===== src/rtl/log_trace_buffer.sv =====
// Multi-channel leveled log capture: severity filter, round-robin arbiter, timestamped FWFT ring buffer.
// Optional macro LOG_TRACE_OVERWRITE_EN: a full buffer overwrites its oldest entry instead of stalling.
module log_trace_buffer #(
    parameter int NUM_CH = 4,
    parameter int MSG_W  = 32,
    parameter int DEPTH  = 16,
    parameter int TS_W   = 32
) (
    input  logic                                          clk,
    input  logic                                          rst,
    input  logic [NUM_CH-1:0]                             ev_valid,
    output logic [NUM_CH-1:0]                             ev_ready,
    input  logic [3*NUM_CH-1:0]                           ev_level,
    input  logic [MSG_W*NUM_CH-1:0]                       ev_msg,
    input  logic [2:0]                                    min_level,
    output logic                                          out_valid,
    input  logic                                          out_ready,
    output logic [(NUM_CH > 1 ? $clog2(NUM_CH) : 1)-1:0]  out_ch,
    output logic [2:0]                                    out_level,
    output logic [MSG_W-1:0]                              out_msg,
    output logic [TS_W-1:0]                               out_ts,
    output logic [$clog2(DEPTH):0]                        count,
    output logic [15:0]                                   drop_cnt,
    output logic                                          fatal_seen
);

    localparam int CH_W  = (NUM_CH > 1) ? $clog2(NUM_CH) : 1;
    localparam int PTR_W = $clog2(DEPTH);
    localparam int CNT_W = PTR_W + 1;
    localparam logic [CNT_W-1:0] FULL_CNT = CNT_W'(DEPTH);

    logic [TS_W-1:0]  ts;
    logic [CH_W-1:0]  rr_ptr;
    logic [PTR_W-1:0] wr_ptr;
    logic [PTR_W-1:0] rd_ptr;

    logic [CH_W-1:0]  mem_ch  [DEPTH];
    logic [2:0]       mem_lvl [DEPTH];
    logic [MSG_W-1:0] mem_msg [DEPTH];
    logic [TS_W-1:0]  mem_ts  [DEPTH];

    logic [NUM_CH-1:0] cand;
    logic [NUM_CH-1:0] filtered;
    logic              grant_valid;
    logic [CH_W-1:0]   grant_idx;
    logic [2:0]        grant_lvl;
    logic [MSG_W-1:0]  grant_msg;
    logic              full;
    logic              pop;
    logic              can_accept;
    logic              push;
    logic              overwrite;

    function automatic logic [CH_W-1:0] wrap_idx(input int base, input int off);
        int s;
        s = base + off;
        if (s >= NUM_CH) s = s - NUM_CH;
        return s[CH_W-1:0];
    endfunction

    // FATAL levels bypass the threshold; everything else valid but below it is consumed and dropped
    always_comb begin
        cand     = '0;
        filtered = '0;
        for (int i = 0; i < NUM_CH; i++) begin
            cand[i]     = ev_valid[i] && ((ev_level[i*3 +: 3] >= min_level) || (ev_level[i*3 +: 3] >= 3'd5));
            filtered[i] = ev_valid[i] && !cand[i];
        end
    end

    always_comb begin
        grant_valid = 1'b0;
        grant_idx   = '0;
        for (int k = 0; k < NUM_CH; k++) begin
            if (!grant_valid && cand[wrap_idx(32'(rr_ptr), k)]) begin
                grant_valid = 1'b1;
                grant_idx   = wrap_idx(32'(rr_ptr), k);
            end
        end
    end

    assign grant_lvl = ev_level[32'(grant_idx)*3 +: 3];
    assign grant_msg = ev_msg[32'(grant_idx)*MSG_W +: MSG_W];

    assign full      = (count == FULL_CNT);
    assign out_valid = (count != '0);
    assign pop       = out_valid && out_ready;

`ifdef LOG_TRACE_OVERWRITE_EN
    assign can_accept = 1'b1;
    assign overwrite  = push && full && !pop;
`else
    assign can_accept = !full || pop;
    assign overwrite  = 1'b0;
`endif

    assign push = grant_valid && can_accept && !rst;

    always_comb begin
        ev_ready = '0;
        if (!rst) begin
            for (int i = 0; i < NUM_CH; i++)
                ev_ready[i] = filtered[i] || (push && (grant_idx == CH_W'(i)));
        end
    end

    always_ff @(posedge clk) begin
        if (push) begin
            mem_ch[wr_ptr]  <= grant_idx;
            mem_lvl[wr_ptr] <= grant_lvl;
            mem_msg[wr_ptr] <= grant_msg;
            mem_ts[wr_ptr]  <= ts;
        end
    end

    // An overwrite advances the read pointer so the oldest entry is the one lost
    always_ff @(posedge clk) begin
        if (rst) begin
            ts         <= '0;
            rr_ptr     <= '0;
            wr_ptr     <= '0;
            rd_ptr     <= '0;
            count      <= '0;
            drop_cnt   <= '0;
            fatal_seen <= 1'b0;
        end else begin
            ts <= ts + 1'b1;
            if (push) begin
                wr_ptr <= wr_ptr + 1'b1;
                rr_ptr <= wrap_idx(32'(grant_idx), 1);
                if (grant_lvl >= 3'd5) fatal_seen <= 1'b1;
            end
            if (pop || overwrite) rd_ptr <= rd_ptr + 1'b1;
            if (push && !pop && !overwrite) count <= count + 1'b1;
            else if (pop && !push)          count <= count - 1'b1;
            if (overwrite && drop_cnt != 16'hFFFF) drop_cnt <= drop_cnt + 1'b1;
        end
    end

    assign out_ch    = mem_ch[rd_ptr];
    assign out_level = mem_lvl[rd_ptr];
    assign out_msg   = mem_msg[rd_ptr];
    assign out_ts    = mem_ts[rd_ptr];

endmodule


===== config.mk =====
export PLATFORM = asap7
export DESIGN_NAME = log_trace_buffer
export DESIGN_NICKNAME = d
export VERILOG_FILES = /design/src/rtl/log_trace_buffer.sv
export SDC_FILE = /design/constraint.sdc
export NUM_CORES = 1
export LEC_CHECK = 0
export BUFFER_PORTS_ARGS = -buffer_cell BUFx2_ASAP7_75t_R
export CAP_MARGIN = 20
export CELL_PAD_IN_SITES_DETAIL_PLACEMENT = 0
export CELL_PAD_IN_SITES_GLOBAL_PLACEMENT = 2
export CORE_MARGIN = 2
export CORE_UTILIZATION = 35
export CORNER = TC
export DETAILED_ROUTE_END_ITERATION = 10
export PLACE_DENSITY_LB_ADDON = 0.1
export SETUP_SLACK_MARGIN = 50.0
export SLEW_MARGIN = 20
export SYNTH_ARGS = -nofsm -noshare
export SYNTH_HDL_FRONTEND = slang
export SYNTH_SLANG_ARGS = --single-unit

===== constraint.sdc =====
# times in ps, capacitances in fF
create_clock -name clk -period 1675 [get_ports clk]
set_clock_uncertainty 15 [all_clocks]
set_input_delay 83.75 -clock clk [delete_from_list [all_inputs] [get_ports clk]]
set_output_delay 83.75 -clock clk [all_outputs]
set_load 5 [all_outputs]

==> impl_metrics.ini, run 1 <==
[run_status]
status = complete, no violations

[power_and_ir_drop]
irDropWorstVdd_mv = 1.26
p_per_area_nw_per_um2 = 3470
p_leak_nw = 851

[timing]
finalSetupViolations = 0
fin_crit_ps = 816
setup_slack_ps = 859
timing.final.crit_share = 0.487
rsz0062_at_grt = no
finalHoldViolations = 0
timing.fmax_mhz = 1230
drv_slew = 0
tns_ps = 0
maxSlewHeadroom = 0.160
tightest_slew_ps = 269

[clock_tree]
cts.sinks = 1156
cts_post_setup_buffers_inserted = 0
cts_buffer_depth = 3
htree_levels = 3
cts_made_buffers = 71
cts_root_buffer = BUFx16f
tritoncts = built
clkTransAtPathRegs_ps = 16
clk_latency_ps = 98

[die]
initial_utilization = 0.353
die-area_um2 = 2720
ios = 246
core-area_um2 = 2300
die_w_um = 52.1
die_h_um = 52.1
fp-row-count = 177

[drt]
dr.first_iter.drc_count = 1178
dr_total_vias = 55900
drt-pass1-iter-count = 4
wl_per_cell_um = 3.21
vias_per_cell = 8.14
ant_nets = 0
routed_wl_um = 22000
drc = 0

[placed_design]
io_buffers = 229
dp_cells = 6738
place_ws_ps = 914
place.gp.congestion = 0.540
hpwl_um = 12200

[logic_synthesis]
synthMostInstantiatedCell = DFFHQNx1
synthTopCellsByCount = DFFHQNx1, AO21x1, NAND2x1
synth_cells = 6606
yosys_warnings = 1
synth_seq_cells = 1156
synth_ff_type = DFFHQNx1
yosysUniqueCellTypes = 29
ys_top_cells_by_area = DFFHQNx1, AO21x1, NAND2x1
synth_area_um2 = 811
async_reset_ff_frac = 0
yosys.area.top_type = DFFHQNx1
synth_top_area_share = 0.416
syn_avg_cell_area_um2 = 0.123
ys_seq_area_frac = 0.416

[worst_setup_path]
startpoint_type = flip-flop
endpoint = out_ts[9]
rr_worst_depth = 14
r2r-start = rr_ptr[0]
arrival_ps = 718
slowest_delay_ps = 118
cp_slowest_cell = DFFHQNx3
critPathMaxFanout = 58
critical_path_class = flip-flop to primary output
required_ps = 1576
critPathTopFamily = buffers and inverters
cp_num_buf_inv = 4
crit_chain = BUFx6f -> BUFx3 -> BUFx3 -> OA211x2 -> OR3x1 -> OA211x2 -> AO21x1 -> BUFx2
endpoint_kind = primary output
timing.rr.end = mem_msg[14][3]
cp.depth = 8
ff2ff_setup_slack_ps = 941

[grt]
grt.overflow.total = 0
grt_usage = 0.0935
grt_pass1_vias = 48700
grt_pass1_wl_um = 31300
grt_max_degree = 159

[finish]
syn2layout_area_growth_pct = 4.32
diodes = 0
nets = 6534
instances_no_fill = 6875
drive_above_1_share = 0.260

[min_path]
min_path_type = input port to flip-flop

[flow_run]
max_cap_violations = 0
-- cell usage in the layout, fill, tap and decap left out, types with 15 or more instances in the layout --
cell / netlist / layout
DFFHQNx1: 1156 / 1152
AO21x1: 941 / 941
NAND2x1: 715 / 715
INVx1: 582 / 577
OA211x2: 497 / 497
AND3x1: 438 / 438
NOR2x1: 426 / 426
OA21x2: 340 / 340
AND2x2: 333 / 333
AOI21x1: 270 / 270
BUFx2: 642 / 248
OR3x1: 145 / 145
BUFx24: 0 / 72
BUFx3: 0 / 68
OR4x1: 39 / 39
BUFx10: 0 / 18
TIELOx1: 1 / 16
BUFx6f: 0 / 15
-- registers in the layout, summed over array words and instances, names as in the netlist, named ones only --
signal and cells:
wr_ptr 4, mem_lvl 48, mem_ch 32, mem_ts 512
mem_msg 512, ts 32, rd_ptr 4, count 5
fatal_seen 1, rr_ptr 2
-- metal layers --
metal | GRT usage | vias up | wire, um
M4 | 0.0186 | 235 | 1290
M1 | - | 21500 | -
M2 | 0.241 | 32200 | 10300
M7 | 0 | - | 0
M3 | 0.182 | 2058 | 10100
M5 | 0.0125 | 0 | 347
M6 | 0 | 0 | 0
-- power by group --
part | internal (mW) | switching, mW
clock network | 0.484 | 0.308
logic | 0.484 | 0.558
registers | 1.02 | 0.0749
-- area by class of cell --
class                   instances  area (um^2)
clock inverters                 7        0.816
clock buffers                 116         36.7
well taps                     443         12.9
tie cells                      16        0.700
flip-flops and latches       1156          337
multi-input cells            4225          401
inverters                     582         25.6
fillers                     11100         1450
repair buffers                330         30.4
-- through the flow --
step           area, um^2   util  total power, mW  hold WS [ps]
5_1_grt               846  0.368             3.03          10.7
2_1_floorplan         811      -             2.00          35.6
3_5_place_dp          804  0.350             2.17          37.6
4_1_cts               842  0.366             2.95          2.12
6_report              846  0.368             2.93          22.4
3_3_place_gp          803  0.350             2.17          36.8
-- worst register-to-register path: stages, from the launching register on --
cell	delay, ps
DFFHQNx1	84
INVx1	51
OA211x2	56
NAND2x1	22
AND4x1	37
AOI21x1	14
AND2x2	47
AND3x1	33
BUFx3	51
AND2x2	115
BUFx3	57
BUFx16f	23
BUFx16f	57
NOR2x1	35
AO21x1	19
-- worst min-delay path by stage --
stage | start | endpoint | slack, ps | cells after the start
after floorplan | mem_ts[4][18] | mem_ts[4][18] | 36 | 1
after global placement | mem_ts[4][18] | mem_ts[4][18] | 37 | 1
after detailed placement | mem_ts[4][18] | mem_ts[4][18] | 38 | 1
after CTS | rst | wr_ptr[3] | 2 | 4
after global routing | rst | wr_ptr[3] | 11 | 4
final | rst | wr_ptr[3] | 22 | 4
-- cell families after synthesis --
logic type,count (synthesis),synth area share
and+or+nand+nor,2117,0.229
AOI/OAI and AO/OA,2086,0.261
buffers and inverters,1224,0.0891
DFF,1156,0.416
xor gates and xnor gates,20,0.00396
adders and majority gates,2,0.000504
other,1,0.0000540
-- what timing repair did --
item,CTS,global route
resized for setup,0,0
endpoints found under the hold margin,2,0
hold buffers,2,0
No activity file was read; power rests on OpenSTA's default activity.
==> run 2: changes to the inputs <==
==> constraint.sdc (replaced) <==
# times in ps, capacitances in fF
create_clock -name clk -period 680 [get_ports clk]
set_clock_uncertainty 15 [all_clocks]
set_input_delay 34 -clock clk [delete_from_list [all_inputs] [get_ports clk]]
set_output_delay 34 -clock clk [all_outputs]
set_load 5 [all_outputs]
==> run 2 against run 1 <==
Compared with the run above:
- die area unchanged
- non-clock buffer count up 85
- clock-buffer cell count down 7
- worst hold slack about the same
- power up 150%
- critical path type is now flip-flop to flip-flop
- critical endpoint is now ts[31]
- highest routed layer unchanged
- sequential cell count unchanged
- register-to-register slack worse by 870 ps
- sequential share of layout area down 0.39 points
- clock power rose to 2.5 times the previous value
- largest power group unchanged
==> impl_metrics.ini, run 2 (synthesized netlist as in run 1, its figures left out) <==
[clock_tree]
cts_root_buffer = BUFx16f
htree_levels = 3
clkTransAtPathRegs_ps = 18
tritoncts = built
clk_latency_ps = 102
cts.sinks = 1156
cts_made_buffers = 71
cts_buffer_depth = 3

[finish]
final_cell_mix = DFFHQNx1, AO21x1, NAND2x1
fill_cells = 11100
drive_above_1_share = 0.270
syn2layout_area_growth_pct = 5.35
multi_input_area_um2 = 401
layout_commonest_cell = DFFHQNx1
reg_top3 = mem_msg (512), mem_ts (512), mem_lvl (48)
final-seq-area_um2 = 337
diodes = 0
nets = 6619

[grt]
grt.overflow.total = 0
grt_pass1_vias = 49300
grt_pass1_wl_um = 31800
grt_max_degree = 85
grt_usage = 0.0951

[power_and_ir_drop]
power.share.sequential = 0.370
clockPowerShare = 0.276
p_sw_mw = 2.34
combPwrFrac = 0.354
irDropWorstVdd_mv = 3.25
p_int_mw = 4.94
p_per_area_nw_per_um2 = 8530
p_leak_nw = 868
switching_share = 0.321

[drt]
drc = 0
ant_nets = 0
m3_length_um = 10400
wl_m4_um = 1320
dr_total_vias = 56800
routed_wl_um = 22400
drt-pass1-iter-count = 4
wl_m2_um = 10300
vias_per_cell = 8.15
dr.first_iter.drc_count = 1195
wl_per_cell_um = 3.22
top_layer_used = M5

[timing]
tightest_slew_ps = 218
maxSlewHeadroom = 0.317
tns_ps = 0
fin_crit_ps = 610
timing.final.crit_share = 0.897
drv_slew = 0
setup_slack_ps = 70.3
finalSetupViolations = 0
rsz0062_at_grt = no
finalHoldViolations = 0
timing.fmax_mhz = 1640

[worst_setup_path]
slowest_delay_ps = 63
startpoint_type = flip-flop
critPathMaxFanout = 6
required_ps = 749
arrival_ps = 679
crit_chain = OR5x1 -> OR5x1 -> OR4x2 -> OR3x1 -> OR5x1 -> OR2x2 -> OR3x2 -> OR4x1 -> OR3x1 -> XOR2x2 -> AND2x2
crit_path_frequent_cell = OR5x1
endpoint_kind = flip-flop
cp_slowest_cell = OR5x1
critical_path_class = flip-flop to flip-flop

[die]
ios = 246
core-area_um2 = 2300
initial_utilization = 0.353
fp-row-count = 177
die-area_um2 = 2720
die_h_um = 52.1
die_w_um = 52.1

[placed_design]
hpwl_um = 12900
place_ws_ps = 48.6
io_buffers = 229
place.gp.congestion = 0.538

[min_path]
min_path_type = input port to flip-flop

[run_status]
status = complete, no violations

[flow_run]
max_cap_violations = 0
-- run 2: per-layer routing --
metal,global-route usage,vias to the layer above
M7,0,-
M6,0,0
M5,0.0122,0
M4,0.0171,242
M3,0.188,2123
M2,0.244,32800
M1,-,21600
-- run 2: path summary, 6_finish.rpt --
path / start / endpoint / slack [ps] / cells after the start
worst min register to register: mem_ts[5][15] / mem_ts[5][15] / 37 / 1
worst max register to register: ts[0] / ts[31] / 70 / 11
worst min-delay path: out_ready / rd_ptr[0] / 22 / 7
worst max-delay path: ts[0] / ts[31] / 70 / 11
-- run 2: power by group through the flow --
stage          clock, mW  sequential (mW)  combinational [mW]
4_1_cts             2.03             2.70                2.61
3_5_place_dp           0             2.77                2.59
5_1_grt             2.09             2.71                2.72
3_3_place_gp           0             2.77                2.59
2_1_floorplan          0             2.75                2.18
6_report            2.01             2.70                2.58
-- run 2: metrics by stage --
stage / cell area (um^2) / util / std cells / hold slack, ps / total power [mW]
2_1_floorplan: 811 / - / 6621 / 16.1 / 4.93
3_3_place_gp: 813 / 0.354 / 6821 / 36.7 / 5.36
3_5_place_dp: 813 / 0.354 / 6821 / 37.4 / 5.36
4_1_cts: 853 / 0.371 / 6957 / 1.29 / 7.34
5_1_grt: 854 / 0.372 / 6963 / 20.0 / 7.52
6_report: 854 / 0.372 / 6963 / 22.4 / 7.28
-- run 2: what timing repair did --
action,in CTS,in global routing
resized for setup,1,2
pin swaps,0,2
hold buffers,9,0
endpoints found under the hold margin,19,0
endpoints found under the setup margin,13,1
setup buffers,1,3
-- run 2: critical path: cells and delay by family (launching register included) --
| kind | cells | cell delay, ps |
|---|---|---|
| flip-flops | 1 | 53 |
| XOR/XNOR | 1 | 36 |
| AND/OR/NAND/NOR | 10 | 488 |
-- run 2: area by class of cell --
cell class / instances / area share
multi-input cells: 4225 / 0.470
flip-flops and latches: 1156 / 0.395
clock buffers: 109 / 0.0436
repair buffers: 415 / 0.0436
well taps: 443 / 0.0151
inverters: 582 / 0.0300
tie cells: 16 / 0.000819
clock inverters: 17 / 0.00195
==> run 3: changes to the inputs <==
==> constraint.sdc (replaced) <==
# times in ps, capacitances in fF
create_clock -name clk -period 700 [get_ports clk]
set_clock_uncertainty 15 [all_clocks]
set_input_delay 35 -clock clk [delete_from_list [all_inputs] [get_ports clk]]
set_output_delay 35 -clock clk [all_outputs]
set_load 5 [all_outputs]
==> run 3 against run 2 <==
Compared with the run above:
- sequential power fell by 3%
- combinational power fell by 3%
- sequential cell count did not move
- final cell count fell by 0.13%
- clock power fell by 4%
- routed wire length rose by 0.46%
- non-clock buffer count fell by 8
==> impl_metrics.ini, run 3 (synthesized netlist as in run 1, its figures left out) <==
[drt]
m3_length_um = 10600
ant_nets = 0
wl_m4_um = 1460
dr_total_vias = 57100
vias_per_cell = 8.21
top_layer_used = M5
routed_wl_um = 22500
drc = 0
wl_per_cell_um = 3.24
drt-pass1-iter-count = 4
wl_m2_um = 10100
dr.first_iter.drc_count = 1158

[clock_tree]
clk_latency_ps = 98
htree_levels = 3
cts_root_buffer = BUFx16f
cts_made_buffers = 71
tritoncts = built
cts.sinks = 1156
clkTransAtPathRegs_ps = 15
cts_buffer_depth = 3
cts_post_setup_buffers_inserted = 0

[power_and_ir_drop]
p_int_mw = 4.79
clockPowerShare = 0.272
p_total_mw = 7.06
p_per_area_nw_per_um2 = 8270
p_leak_nw = 866
irDropWorstVdd_mv = 3.10
combPwrFrac = 0.356
p_sw_mw = 2.27
switching_share = 0.321
power.share.sequential = 0.372

[grt]
grt.overflow.total = 0
grt_pass1_wl_um = 31900
grt_max_degree = 102
grt_usage = 0.0953
grt_pass1_vias = 49400

[timing]
tns_ps = 0
maxSlewHeadroom = 0.254
fin_crit_ps = 633
drv_slew = 0
finalSetupViolations = 0
worst_hold_slack_ps = 21.1
finalHoldViolations = 0
timing.final.crit_share = 0.905
timing.fmax_mhz = 1580
setup_slack_ps = 66.8
rsz0062_at_grt = no
tightest_slew_ps = 239

[die]
fp-row-count = 177
die_h_um = 52.1
die_w_um = 52.1
core-area_um2 = 2300
ios = 246
die-area_um2 = 2720
initial_utilization = 0.353

[worst_setup_path]
crit_chain = OR5x1 -> OR5x1 -> OR4x1 -> OR3x1 -> OR5x1 -> OR2x2 -> OR3x1 -> OR4x1 -> OR3x1 -> XOR2x2 -> AND2x2
slowest_delay_ps = 68
cp_num_buf_inv = 0
critical_path_class = flip-flop to flip-flop
timing.rr.end = ts[31]
startpoint_type = flip-flop
critPathTopFamily = simple AND/OR/NAND/NOR gates
arrival_ps = 698
r2r-start = ts[4]
ff2ff_setup_slack_ps = 67
critPathMaxFanout = 6
endpoint_kind = flip-flop
rr_worst_depth = 11
required_ps = 765
cp.depth = 11
cp_slowest_cell = OR5x1

[finish]
final-seq-area_um2 = 337
reg_top3 = mem_msg (512), mem_ts (512), mem_lvl (48)
multi_input_area_um2 = 401
instances_no_fill = 6954
fill_cells = 11200
syn2layout_area_growth_pct = 5.24
diodes = 0
nets = 6611
post-route-util = 0.371
drive_above_1_share = 0.269
final_cell_mix = DFFHQNx1, AO21x1, NAND2x1
final_cell_area_um2 = 853
layout_commonest_cell = DFFHQNx1

[placed_design]
placed_area_um2 = 814
hpwl_um = 13100
place_ws_ps = 74.6
dp_cells = 6820
place.gp.congestion = 0.540
io_buffers = 229

[min_path]
worstHoldStart = rst
min_path_type = input port to flip-flop
hold_depth = 6
whs_endpoint = wr_ptr[3]

[run_status]
status = complete, no violations

[flow_run]
max_cap_violations = 0
-- run 3: cell types whose count changed in the layout (fill, tap and decap cells not counted), moves of 2 or more --
cell and change:
BUFx6f -4, BUFx10 +6, INVx8 -3, BUFx3 -6, BUFx2 +6, BUFx16f -2, INVx5 -5
-- run 3: how the worst max path moves through the flow --
stage                    from     endpoint
CTS                 rr_ptr[0]  ev_ready[2]
global route            ts[4]       ts[31]
floorplan               ts[3]       ts[31]
global placement        ts[4]       ts[31]
finish                  ts[4]       ts[31]
detailed placement      ts[4]       ts[31]
-- run 3: layout make-up --
cell class              instances  area share
clock buffers                 117      0.0439
clock inverters                 8    0.000735
inverters                     582      0.0300
multi-input cells            4225       0.470
flip-flops and latches       1156       0.395
well taps                     443      0.0151
tie cells                      16    0.000820
repair buffers                407      0.0437
-- run 3: layer usage --
layer / up-vias / track usage
M6: 0 / 0
M4: 244 / 0.0202
M7: - / 0
M3: 2204 / 0.190
M2: 33000 / 0.240
M1: 21600 / -
M5: 0 / 0.0125
-- run 3: tightest hold or removal path: stages --
cell	delay (ps)
BUFx2	13
BUFx2	16
BUFx2	26
BUFx2	29
OR3x1	17
INVx1	6
-- run 3: power by group through the flow --
stage	combinational (mW)	clock, mW	sequential (mW)
detailed placement	2.52	0	2.70
finish	2.51	1.92	2.63
global route	2.65	2.00	2.64
floorplan	2.12	0	2.67
global placement	2.52	0	2.70
CTS	2.53	1.95	2.63
-- run 3: what timing repair did --
action                                  in CTS  in global routing
resized for setup                            0                  0
hold buffers                                 7                  0
endpoints found under the hold margin        8                  0
endpoints found under the setup margin       0                  0
